## src/rtl/mem_arbiter.sv

```systemverilog
// Single-port RAM arbiter between the icache (read-only) and the dcache (read/write).
// The grant is registered with data priority, an instruction starvation guard and an abort path.
module mem_arbiter #(
   parameter int unsigned MAXWAIT = 8,
   parameter int unsigned WORD_W  = 32
) (
   input  logic              CLK,
   input  logic              nRST,
   input  logic              iREN,
   input  logic [WORD_W-1:0] iaddr,
   output logic              iwait,
   output logic [WORD_W-1:0] iload,
   input  logic              dREN,
   input  logic              dWEN,
   input  logic [WORD_W-1:0] daddr,
   input  logic [WORD_W-1:0] dstore,
   output logic              dwait,
   output logic [WORD_W-1:0] dload,
   output logic              ramREN,
   output logic              ramWEN,
   output logic [WORD_W-1:0] ramaddr,
   output logic [WORD_W-1:0] ramstore,
   input  logic [WORD_W-1:0] ramload,
   input  logic [1:0]        ramstate,
   output logic              merr
);

   typedef enum logic [1:0] {IDLE = 2'd0, IGNT = 2'd1, DGNT = 2'd2} state_t;

   localparam logic [1:0] RAM_ACCESS = 2'd2;
   localparam logic [1:0] RAM_ERROR  = 2'd3;
   localparam logic [7:0] STARVE_MAX = 8'(MAXWAIT);

   state_t     state_q, state_d;
   logic [7:0] starve_q, starve_d;
   logic       ram_done;

   assign ram_done = (ramstate == RAM_ACCESS) || (ramstate == RAM_ERROR);

   always_ff @(posedge CLK or negedge nRST) begin
      if (!nRST) begin
         state_q  <= IDLE;
         starve_q <= '0;
      end else begin
         state_q  <= state_d;
         starve_q <= starve_d;
      end
   end

   always_comb begin
      state_d  = state_q;
      iwait    = 1'b1;
      dwait    = 1'b1;
      iload    = '0;
      dload    = '0;
      ramREN   = 1'b0;
      ramWEN   = 1'b0;
      ramaddr  = '0;
      ramstore = '0;
      merr     = 1'b0;
      case (state_q)
         IDLE: begin
            // A starved icache overrides the normal data priority.
            if ((starve_q == STARVE_MAX) && iREN) begin
               state_d = IGNT;
            end else if (dREN || dWEN) begin
               state_d = DGNT;
            end else if (iREN) begin
               state_d = IGNT;
            end
         end
         DGNT: begin
            if (!dREN && !dWEN) begin
               state_d = IDLE;
            end else begin
               ramREN   = dREN;
               ramWEN   = dWEN;
               ramaddr  = daddr;
               ramstore = dstore;
               if (ram_done) begin
                  dwait   = 1'b0;
                  dload   = ramload;
                  merr    = (ramstate == RAM_ERROR);
                  state_d = IDLE;
               end
            end
         end
         IGNT: begin
            if (!iREN) begin
               state_d = IDLE;
            end else begin
               ramREN  = 1'b1;
               ramaddr = iaddr;
               if (ram_done) begin
                  iwait   = 1'b0;
                  iload   = ramload;
                  merr    = (ramstate == RAM_ERROR);
                  state_d = IDLE;
               end
            end
         end
         default: state_d = IDLE;
      endcase
   end

   // Starvation counter: counts cycles the icache waits outside its grant.
   always_comb begin
      if (!iREN) begin
         starve_d = '0;
      end else if ((state_q != IGNT) && (state_d == IGNT)) begin
         starve_d = '0;
      end else if ((state_q != IGNT) && (starve_q < STARVE_MAX)) begin
         starve_d = starve_q + 8'd1;
      end else begin
         starve_d = starve_q;
      end
   end

endmodule
```

## config.mk

```make
export PLATFORM = asap7
export DESIGN_NAME = mem_arbiter
export DESIGN_NICKNAME = d
export VERILOG_FILES = /design/src/rtl/mem_arbiter.sv
export SDC_FILE = /design/constraint.sdc
export NUM_CORES = 1
export LEC_CHECK = 0
export ABC_AREA = 1
export ABC_CLOCK_PERIOD_IN_PS = 503
export BUFFER_PORTS_ARGS = -buffer_cell BUFx2_ASAP7_75t_R
export CAP_MARGIN = 20
export CORE_MARGIN = 1
export CORE_UTILIZATION = 35
export CORNER = WC
export CTS_BUF_LIST = BUFx4_ASAP7_75t_R
export DETAILED_ROUTE_END_ITERATION = 6
export PLACE_DENSITY = 0.87
export SETUP_SLACK_MARGIN = 40.0
export SLEW_MARGIN = 20
export SYNTH_ARGS = -nofsm -noshare
export SYNTH_HDL_FRONTEND = slang
export SYNTH_SLANG_ARGS = --single-unit
```

## constraint.sdc

```tcl
# times in ps, capacitances in fF
create_clock -name CLK -period 503 [get_ports CLK]
set_input_delay 100.6 -clock CLK [delete_from_list [all_inputs] [get_ports CLK]]
set_output_delay 100.6 -clock CLK [all_outputs]
set_load 1 [all_outputs]
```

==> metrics.txt, run 1 <==
result of the run finished clean; top post-synthesis cells by area AND3x1 (23%), DFFASRHQNx1 (15%), AO32x1 (15%); buffers from clock root to sink, at most 2; top cell type by total area after synthesis AND3x1; post-synthesis register bit count 10; overflow left after global routing 0; area of all sequential standard cells about 3.8 um^2; share of synthesized area occupied by flip-flops and latches 0.147; sink count of the clock tree 10; post-DR vias/cell about 6.4; final HPWL from detailed placement approximately 950 um; top cell types by occurrence after synthesis AND3x1 (68), BUFx2 (47), AND2x2 (33); cell count of the worst reg-to-reg path 6; WP data arrival 383 ps; Overall Global Routing Usage 0.118; M3 wire length just under 500 um; routed length on M4 between 200 and 250 um; power density over the cells around 3600 mW/mm^2; die width ~11 um; clock-pin slew on the worst setup and hold paths about 22 ps; largest voltage drop on the vdd net roughly 830 uV; Final Power 0.169 mW; most common cell in the netlist AND3x1; Min Clock Period, post-route roughly 480 ps; crit share post-route 0.961; Cell Count Post-Placement 543; largest family of logic cells by synthesized area simple AND/OR/NAND/NOR gates; delay of the slowest critical-path stage ~110 ps; Skew-Pair Late Insertion Delay around 67 ps; normalized max-slew margin 0.458; number of levels the H-tree was split into 1; number of buffers created by CTS 3; number of failing hold endpoints at the final stage 0; static power due to leakage 728 nW; number of vias after detailed routing ~3500; number of instances in the synthesized netlist between 200 and 300; critical path start-end classification flip-flop to primary output; setup violators final 0; placement row count 31; share of cells above drive strength 1 0.675; Setup crit end kind primary output; root buffer cell BUFx4; final layout net count 629; PortBufs 267; transition time at the pin with the least slew margin ~170 ps; area used by multi-input combinational logic about 18 um^2; fraction of synthesis flops using an asynchronous set or reset pin 1.00; core region area between 70 and 80 um^2; effective utilization at floorplan 0.360; share of the synthesized area in the top cell type 0.231; DRC marker count from the first detailed-route iteration approximately 130; top_reg_cell synth DFFASRHQNx1; simple-gate share of the synthesized area 0.459; Max stage delay cell, worst path DFFASRHQNx1; final weighted congestion in routability-driven placement ~0.58; Final Non-Filler Cells around 560; number of antenna cells inserted 0; endpoint required time on the critical path a little over 400 ps; largest net degree at the start of global routing 67; post-synthesis instance area around 26 um^2; fraction of the mapped netlist area in adder cells 0; area of placed instances 43.7 um^2; WHS ~32 ps; number of primary I/O pins 268; number of max-capacitance violations reported 0; Max Clock Freq 2070 MHz; Filler Cell Count 404; global-route wire length before repair 1700 um; setup repair after global routing missed its margin yes; clock tree from TritonCTS done; Area Growth Syn to Fin 80.2%; total wire length after detailed routing ~1200 um; wire per inst 2.11 um; final instance area ~46 um^2; detailed-routing wirelength on M2 roughly 330 um; height of the chip between 10 and 15 um; largest fanout of any net on the critical path 30; number of global-route vias before repair 3384; remaining antenna violation count 0; Compound-Gate Fraction of Synth Area 0.185; final setup TNS 0 ps; final setup skew between 2 and 2.5 ps; final routed DRC violation total 0; Avg Synthesized Cell Area slightly above 0.1 um^2; First-pass DRT Iterations 4; number of unique standard cell types used by synthesis 23; die area 112 um^2; XOR/XNOR Fraction of Synth Area 0.00623; count of hold-fix buffers inserted at cts 0; Yosys warning count 1; type of the worst min-delay path primary input to asynchronous set/reset pin; startpoint types flip-flop; max-slew violation total from the final report 0; CP cell instances INVx4, AND3x2, BUFx12f, AO32x1, BUFx2
[through the flow]
step                       util  setup slack (ps)
final                     0.649              19.5
after global routing      0.649              6.48
after CTS                 0.641              16.5
after detailed placement  0.611              49.9
after global placement    0.611              51.4
after floorplan               -              71.5
[area by class of cell]
class / instances / area share
Timing Repair Buffer: 286 / 0.475
Multi-Input combinational cell: 174 / 0.378
Sequential cell: 10 / 0.0817
Tap cell: 62 / 0.0390
Inverter: 9 / 0.00943
Tie cell: 10 / 0.00943
Clock buffer: 3 / 0.00660
Clock inverter: 1 / 0.00126
[power by group]
group	internal (mW)	switching [mW]
combinational	0.0760	0.0615
clock	0.00874	0.00612
sequential	0.0144	0.00179
total	0.0991	0.0694
[registers in the layout, indices dropped and copies added (netlist names)]
name and cells:
starve_q 8, state_q 2
[final timing paths]
| kind | start | to | slack, ps |
|---|---|---|---|
| worst max-delay path | state_q[0]$_DFF_PN0_ | ramaddr[1] | 19 |
| worst min-delay path | nRST | starve_q[6]$_DFFE_PN0P_ | 32 |
| worst max register to register | state_q[0]$_DFF_PN0_ | starve_q[0]$_DFFE_PN0P_ | 116 |
| worst min register to register | starve_q[5]$_DFFE_PN0P_ | starve_q[5]$_DFFE_PN0P_ | 90 |
| max in group asynchronous | nRST | state_q[1]$_DFF_PN0_ | 452 |
| min in group CLK | ramstate[1] | state_q[1]$_DFF_PN0_ | 86 |
[per-layer routing]
layer | global-route usage | vias to the layer above | part of all wire
M1 | - | 1337 | -
M2 | 0.229 | 1653 | 0.28
M3 | 0.223 | 398 | 0.42
M4 | 0.0683 | 148 | 0.18
M5 | 0.0589 | 0 | 0.11
M6 | 0 | 0 | 0
M7 | 0 | - | 0
[worst max-delay path: cells and delay by family, from the launching register on]
kind / cells / cell delay [ps]
DFF: 1 / 109
and+or+nand+nor: 1 / 62
AOI/OAI and AO/OA: 1 / 41
buffers and inverters: 3 / 97
[what timing repair did]
action / 4_1_cts / 5_1_grt
setup endpoints to repair: 131 / 132
gates resized for setup: 38 / 14
gates cloned: 4 / 0
setup buffers: 2 / 2
pin swaps: 2 / 1
[placed cells by master, fill, tap and decap left out, types with 2 or more instances in the layout]
master | Yosys | routed
AND2x2 | 33 | 23
AND2x4 | 0 | 10
AND3x1 | 68 | 67
AO32x1 | 32 | 32
BUFx2 | 47 | 262
BUFx3 | 9 | 10
BUFx4 | 0 | 3
BUFx5 | 0 | 3
BUFx6f | 1 | 9
DFFASRHQNx1 | 10 | 10
INVx1 | 8 | 8
NAND2x1 | 9 | 8
NAND3x1 | 3 | 3
NOR2x1 | 17 | 15
NOR2x2 | 1 | 3
OA21x2 | 2 | 2
OAI21x1 | 3 | 3
TIEHIx1 | 1 | 10
[cell families (layout without fill, tap and decap cells)]
group	count (synthesis)	after routing
compound gates	41	41
xor+xnor	1	1
buf+inv	69	299
flops	10	10
other cells	1	10
simple gates	132	132
Note: power is estimated with default switching activity, not from simulation.
==> run 2: changes to the inputs <==
--- a/config.mk
+++ b/config.mk
@@ -10,11 +10,10 @@
 export BUFFER_PORTS_ARGS = -buffer_cell BUFx2_ASAP7_75t_R
 export CAP_MARGIN = 20
 export CORE_MARGIN = 1
-export CORE_UTILIZATION = 35
+export CORE_UTILIZATION = 34
 export CORNER = WC
-export CTS_BUF_LIST = BUFx4_ASAP7_75t_R
 export DETAILED_ROUTE_END_ITERATION = 6
-export PLACE_DENSITY = 0.87
+export PLACE_DENSITY = 0.85
 export SETUP_SLACK_MARGIN = 40.0
 export SLEW_MARGIN = 20
 export SYNTH_ARGS = -nofsm -noshare
==> run 2 against run 1 <==
  * Routed wire length up 0.26%
  * Hold slack better by 7.0 ps
  * Critical path depth up 1
  * Final area up 1.3%
  * Via count up 0.45%
  * Non-clock buffer count down 1
  * Register-to-register slack worse by 9.7 ps
  * Maximum frequency down 1.6%
==> metrics.txt, run 2 (synthesis gave the netlist of run 1 again) <==
number of vias after detailed routing 3552 (was 3536); setup violators final 0 (unchanged); final weighted congestion in routability-driven placement 0.559 (was 0.577); number of levels the H-tree was split into 1 (unchanged); Setup crit end kind primary output (unchanged); crit share post-route 0.977 (was 0.961); M3 wire length 494 um (was 491 um); placement row count 31 (unchanged); final HPWL from detailed placement 947 um (was 952 um); endpoint required time on the critical path 402 ps (about the same); Min Clock Period, post-route 491 ps (was 484 ps); sink count of the clock tree 10 (unchanged); final routed DRC violation total 0 (unchanged); buffers from clock root to sink, at most 2 (unchanged); max-slew violation total from the final report 0 (unchanged); core region area 72.3 um^2 (was 71.4 um^2); type of the worst min-delay path primary input to asynchronous set/reset pin (unchanged); number of failing hold endpoints at the final stage 0 (unchanged); endpoint of the worst register-to-register path starve_q[0]$_DFFE_PN0P_ (unchanged); largest fanout of any net on the critical path 66 (was 30); static power due to leakage 757 nW (was 728 nW); share of cells above drive strength 1 0.675 (about the same); overflow left after global routing 0 (unchanged); First-pass DRT Iterations 4 (unchanged); routed length on M4 212 um (was 214 um); largest registers in the final layout starve_q x8, state_q x2 (unchanged); worst reg2reg setup slack 106 ps (was 116 ps); setup repair after global routing missed its margin yes (unchanged); transition time at the pin with the least slew margin 146 ps (was 173 ps); largest net degree at the start of global routing 67 (unchanged); final setup skew 3.94 ps (was 2.14 ps); final setup TNS 0 ps (unchanged); count of hold-fix buffers inserted at cts 0 (unchanged); register name with the most flops starve_q (unchanged); final layout net count 628 (was 629); Area Growth Syn to Fin 82.6% (was 80.2%); largest voltage drop on the vdd net 1310 uV (was 826 uV); Skew-Pair Late Insertion Delay 58 ps (was 67 ps); number of max-capacitance violations reported 0 (unchanged); die area 114 um^2 (was 112 um^2); WHS 39.4 ps (was 32.4 ps); global-route wire length before repair 1680 um (was 1700 um); number of buffers created by CTS 3 (unchanged); cell count of the worst reg-to-reg path 7 (was 6); result of the run finished clean (unchanged); startpoint types flip-flop (unchanged); effective utilization at floorplan 0.356 (was 0.360); power density over the cells 3690 mW/mm^2 (was 3650 mW/mm^2); Filler Cell Count 410 (was 404); flip-flop count of the largest register after layout 8 (unchanged); top routing layer in use M5 (unchanged); commonest non-fill, non-tap cell in the layout BUFx2 (unchanged); number of global-route vias before repair 3313 (was 3384); total wire length after detailed routing 1170 um (about the same); root buffer cell BUFx2 (was BUFx4); startpoint of the lowest-slack register-to-register path state_q[1]$_DFF_PN0_ (was state_q[0]$_DFF_PN0_); height of the chip 10.7 um (was 10.6 um); post-DR vias/cell 6.41 (was 6.37); wire per inst 2.12 um (was 2.11 um); normalized max-slew margin 0.544 (was 0.458); Overall Global Routing Usage 0.114 (was 0.118); PortBufs 267 (unchanged); number of primary I/O pins 268 (unchanged); detailed-routing wirelength on M2 334 um (was 333 um); clock-pin slew on the worst setup and hold paths 29 ps (was 22 ps); Max Clock Freq 2030 MHz (was 2070 MHz); WP data arrival 391 ps (was 383 ps); commonest cells after routing, fill and taps aside BUFx2 (261), AND3x1 (67), AO32x1 (32) (was BUFx2 (262), AND3x1 (67), AO32x1 (32)); DRC marker count from the first detailed-route iteration 137 (was 126); clock tree from TritonCTS done (unchanged); critical path start-end classification flip-flop to primary output (unchanged); number of antenna cells inserted 0 (unchanged); remaining antenna violation count 0 (unchanged); die width 10.7 um (was 10.6 um)
==> run 2: changes by cell type in the layout (fill, tap and decap cells not counted), sizes merged <==
| cell | delta |
|---|---|
| INV | -1 |
==> run 2: critical path, cell delays in order, from the launching register on <==
cell	delay [ps]
DFFASRHQNx1	112
INVx4	23
NOR2x2	25
BUFx16f	48
OA21x2	51
OA21x2	27
BUFx3	27
==> run 2: repair_timing <==
item,in CTS,in global routing
pin swaps,10,9
resized for setup,65,5
setup buffers,3,2
endpoints found under the setup margin,131,131
gates cloned,3,1
==> run 2: layer usage <==
layer | track usage | vias up
M3 | 0.219 | 394
M7 | 0 | -
M2 | 0.225 | 1675
M5 | 0.0566 | 0
M4 | 0.0581 | 148
M6 | 0 | 0
M1 | - | 1335
==> run 2: how the worst max path moves through the flow <==
stage,startpoint,end,cells after the start
floorplan,state_q[0]$_DFF_PN0_,ramaddr[16],6
global placement,iREN,ramaddr[4],5
detailed placement,iREN,ramaddr[4],5
CTS,state_q[0]$_DFF_PN0_,dload[24],7
global route,state_q[0]$_DFF_PN0_,merr,7
finish,state_q[0]$_DFF_PN0_,merr,6
==> run 2: area by class of cell <==
class / instances / area (um^2) / share of cell area
multi-input combinational: 174 / 17.6 / 0.375
tie: 10 / 0.437 / 0.00931
clock buffer: 4 / 0.394 / 0.00838
timing repair buffer: 285 / 22.5 / 0.478
tap: 62 / 1.81 / 0.0385
inverter: 9 / 0.437 / 0.00931
sequential: 10 / 3.79 / 0.0807
==> run 2: report_power, final <==
part | total [mW] | switching [mW] | internal, mW
Clock | 0.0160 | 0.00605 | 0.00994
Combinational | 0.141 | 0.0610 | 0.0789
Sequential | 0.0170 | 0.00262 | 0.0144
==> run 2: stage by stage <==
step	util	total power [mW]	cells	setup slack (ps)	cell area, um^2
3_3_place_gp	0.601	0.139	541	51.0	43.5
2_1_floorplan	-	0.101	263	71.5	26.1
4_1_cts	0.644	0.172	551	16.8	46.6
3_5_place_dp	0.601	0.140	541	51.5	43.5
6_report	0.650	0.174	554	11.5	47.0
5_1_grt	0.650	0.181	554	8.95	47.0
==> run 3: changes to the inputs <==
--- a/config.mk
+++ b/config.mk
@@ -5,7 +5,7 @@
 export SDC_FILE = /design/constraint.sdc
 export NUM_CORES = 1
 export LEC_CHECK = 0
-export ABC_AREA = 1
+export ABC_AREA = 0
 export ABC_CLOCK_PERIOD_IN_PS = 503
 export BUFFER_PORTS_ARGS = -buffer_cell BUFx2_ASAP7_75t_R
 export CAP_MARGIN = 20
@@ -15,7 +15,6 @@
 export DETAILED_ROUTE_END_ITERATION = 6
 export PLACE_DENSITY = 0.85
 export SETUP_SLACK_MARGIN = 40.0
-export SLEW_MARGIN = 20
 export SYNTH_ARGS = -nofsm -noshare
 export SYNTH_HDL_FRONTEND = slang
 export SYNTH_SLANG_ARGS = --single-unit
==> run 3 against run 2 <==
  * Worst setup slack got worse by 2.3 ps
  * Clock power about the same
  * Cell count up 1.1%
  * Clock skew rose by 0.70 ps
  * Critical endpoint is now iload[21]
  * Synthesized cell count fell by 1.6%
==> metrics.txt, run 3 <==
crit share post-route 0.982 (was 0.977); Filler Cell Count 343 (was 410); Yosys warning count 1 (unchanged); fraction of synthesis flops using an asynchronous set or reset pin 1.00 (unchanged); setup violators final 0 (unchanged); final HPWL from detailed placement 1040 um (was 947 um); sink count of the clock tree 10 (unchanged); commonest non-fill, non-tap cell in the layout BUFx2 (unchanged); Avg Synthesized Cell Area 0.101 um^2 (about the same); Max stage delay cell, worst path DFFASRHQNx1 (unchanged); delay of the slowest critical-path stage 100 ps (was 112 ps); PortBufs 267 (unchanged); top post-synthesis cells by area AND2x2 (24%), BUFx2 (16%), AO32x1 (15%) (was AND3x1 (23%), DFFASRHQNx1 (15%), AO32x1 (15%)); setup repair after global routing missed its margin yes (unchanged); die width 10.6 um (was 10.7 um); number of global-route vias before repair 3451 (was 3313); clock-pin slew on the worst setup and hold paths 31 ps (was 29 ps); WHS 39.3 ps (was 39.4 ps); number of failing hold endpoints at the final stage 0 (unchanged); number of buffers created by CTS 3 (unchanged); register name with the most flops starve_q (unchanged); effective utilization at floorplan 0.352 (was 0.356); clock tree from TritonCTS done (unchanged); end-of-flow core utilization 0.697 (was 0.650); overflow left after global routing 0 (unchanged); largest registers in the final layout starve_q x8, state_q x2 (unchanged); most common cell in the netlist AND2x2 (was AND3x1); count of hold-fix buffers inserted at cts 0 (unchanged); power density over the cells 4260 mW/mm^2 (was 3690 mW/mm^2); Skew-Pair Late Insertion Delay 58 ps (about the same); top cell type by total area after synthesis AND2x2 (was AND3x1); global-route wire length before repair 1800 um (was 1680 um); placement row count 31 (unchanged); number of antenna cells inserted 0 (unchanged); height of the chip 10.6 um (was 10.7 um); largest fanout of any net on the critical path 16 (was 66); Overall Global Routing Usage 0.126 (was 0.114); CP cell instances BUFx3, INVx3, AND4x2, BUFx6f, AND2x2, BUFx2 (was INVx4, NOR2x2, BUFx16f, OA21x2, OA21x2, BUFx3); transition time at the pin with the least slew margin 125 ps (was 146 ps); static power due to leakage 893 nW (was 757 nW); post-DR vias/cell 6.64 (was 6.41); final layout net count 634 (was 628); number of instances in the synthesized netlist 250 (was 254); Max Clock Freq 2030 MHz (about the same); wire per inst 2.41 um (was 2.12 um); remaining antenna violation count 0 (unchanged); DRC marker count from the first detailed-route iteration 119 (was 137); Setup crit end kind primary output (unchanged); core region area 71.9 um^2 (was 72.3 um^2); die area 113 um^2 (was 114 um^2); startpoint types flip-flop (unchanged); top cell types by occurrence after synthesis AND2x2 (69), BUFx2 (55), AND3x1 (36) (was AND3x1 (68), BUFx2 (47), AND2x2 (33)); number of primary I/O pins 268 (unchanged); type of the worst min-delay path primary input to asynchronous set/reset pin (unchanged); final setup skew 4.65 ps (was 3.94 ps); Min Clock Period, post-route 494 ps (was 491 ps); largest net degree at the start of global routing 40 (was 67); final routed DRC violation total 0 (unchanged); total wire length after detailed routing 1350 um (was 1170 um); share of synthesized area occupied by flip-flops and latches 0.150 (was 0.147); max-slew violation total from the final report 0 (unchanged); number of vias after detailed routing 3717 (was 3552); number of levels the H-tree was split into 1 (unchanged); number of unique standard cell types used by synthesis 24 (was 23); commonest cells after routing, fill and taps aside BUFx2 (218), AND2x2 (54), BUFx3 (48) (was BUFx2 (261), AND3x1 (67), AO32x1 (32)); largest voltage drop on the vdd net 1080 uV (was 1310 uV); share of the synthesized area in the top cell type 0.238 (was 0.231); endpoint required time on the critical path 402 ps (about the same); final instance area 50.1 um^2 (was 47.0 um^2); result of the run finished clean (unchanged); First-pass DRT Iterations 4 (unchanged); final setup TNS 0 ps (unchanged); WP data arrival 393 ps (was 391 ps); root buffer cell BUFx2 (unchanged); normalized max-slew margin 0.611 (was 0.544); post-synthesis instance area 25.3 um^2 (was 25.7 um^2); post-synthesis register bit count 10 (unchanged); final weighted congestion in routability-driven placement 0.567 (was 0.559); buffers from clock root to sink, at most 2 (unchanged); Cell Count Post-Placement 538 (was 541); critical path's top delay family buffers and inverters (was flip-flops); total buffers and inverters traversed by the critical path 4 (was 3); Area Growth Syn to Fin 97.9% (was 82.6%); flip-flop count of the largest register after layout 8 (unchanged); cell count of the worst reg-to-reg path 6 (was 7); number of stages on the worst setup path 6 (unchanged); top_reg_cell synth DFFASRHQNx1 (unchanged); area of placed instances 43.6 um^2 (was 43.5 um^2); Final Non-Filler Cells 560 (was 554); number of max-capacitance violations reported 0 (unchanged); critical path start-end classification flip-flop to primary output (unchanged); share of cells above drive strength 1 0.771 (was 0.675)
==> run 3: logic make-up (layout without fill, tap and decap cells) <==
| logic type | after synthesis | after routing | synth area share |
|---|---|---|---|
| simple gates | 121 | 121 | 0.426 |
| buf+inv | 71 | 310 | 0.203 |
| compound gates | 46 | 46 | 0.213 |
| flops | 10 | 10 | 0.150 |
| other cells | 1 | 10 | 0.00173 |
| xor+xnor | 1 | 1 | 0.00634 |
==> run 3: final cells by class <==
type	count	area, um^2	area share
well taps	62	1.81	0.0361
tie cells	10	0.437	0.00873
inverters	9	0.452	0.00902
flip-flops and latches	10	3.79	0.0757
repair buffers	297	25.9	0.516
multi-input cells	168	17.4	0.346
clock buffers	4	0.394	0.00786
==> run 3: metal layers <==
| metal | global-route usage | wire length [um] |
|---|---|---|
| M7 | 0 | 0 |
| M6 | 0 | 0 |
| M5 | 0.0713 | 162 |
| M4 | 0.0657 | 220 |
| M3 | 0.256 | 598 |
| M2 | 0.223 | 368 |
==> run 3: through the flow <==
stage / setup slack (ps) / power (mW)
CTS: 16.4 / 0.189
global placement: 36.0 / 0.146
finish: 9.21 / 0.213
global route: 0.747 / 0.221
floorplan: 80.4 / 0.101
detailed placement: 32.1 / 0.147
==> run 3: repair_timing <==
item | 4_1_cts | 5_1_grt
gates resized for setup | 35 | 99
pin swaps | 1 | 15
cloned | 5 | 3
setup buffers | 7 | 3
setup endpoints to repair | 131 | 130
==> run 3: worst paths after layout <==
kind	startpoint	to	slack, ps
max	state_q[0]$_DFF_PN0_	iload[21]	9
min	nRST	starve_q[0]$_DFFE_PN0P_	39
max reg2reg	state_q[0]$_DFF_PN0_	starve_q[3]$_DFFE_PN0P_	110
min reg2reg	starve_q[6]$_DFFE_PN0P_	starve_q[6]$_DFFE_PN0P_	89
max in group asynchronous	nRST	starve_q[2]$_DFFE_PN0P_	440
min in group CLK	starve_q[6]$_DFFE_PN0P_	starve_q[6]$_DFFE_PN0P_	89
==> run 3: power by group <==
group	internal [mW]	switching, mW
registers	0.0141	0.00157
clock network	0.00994	0.00616
logic	0.111	0.0694
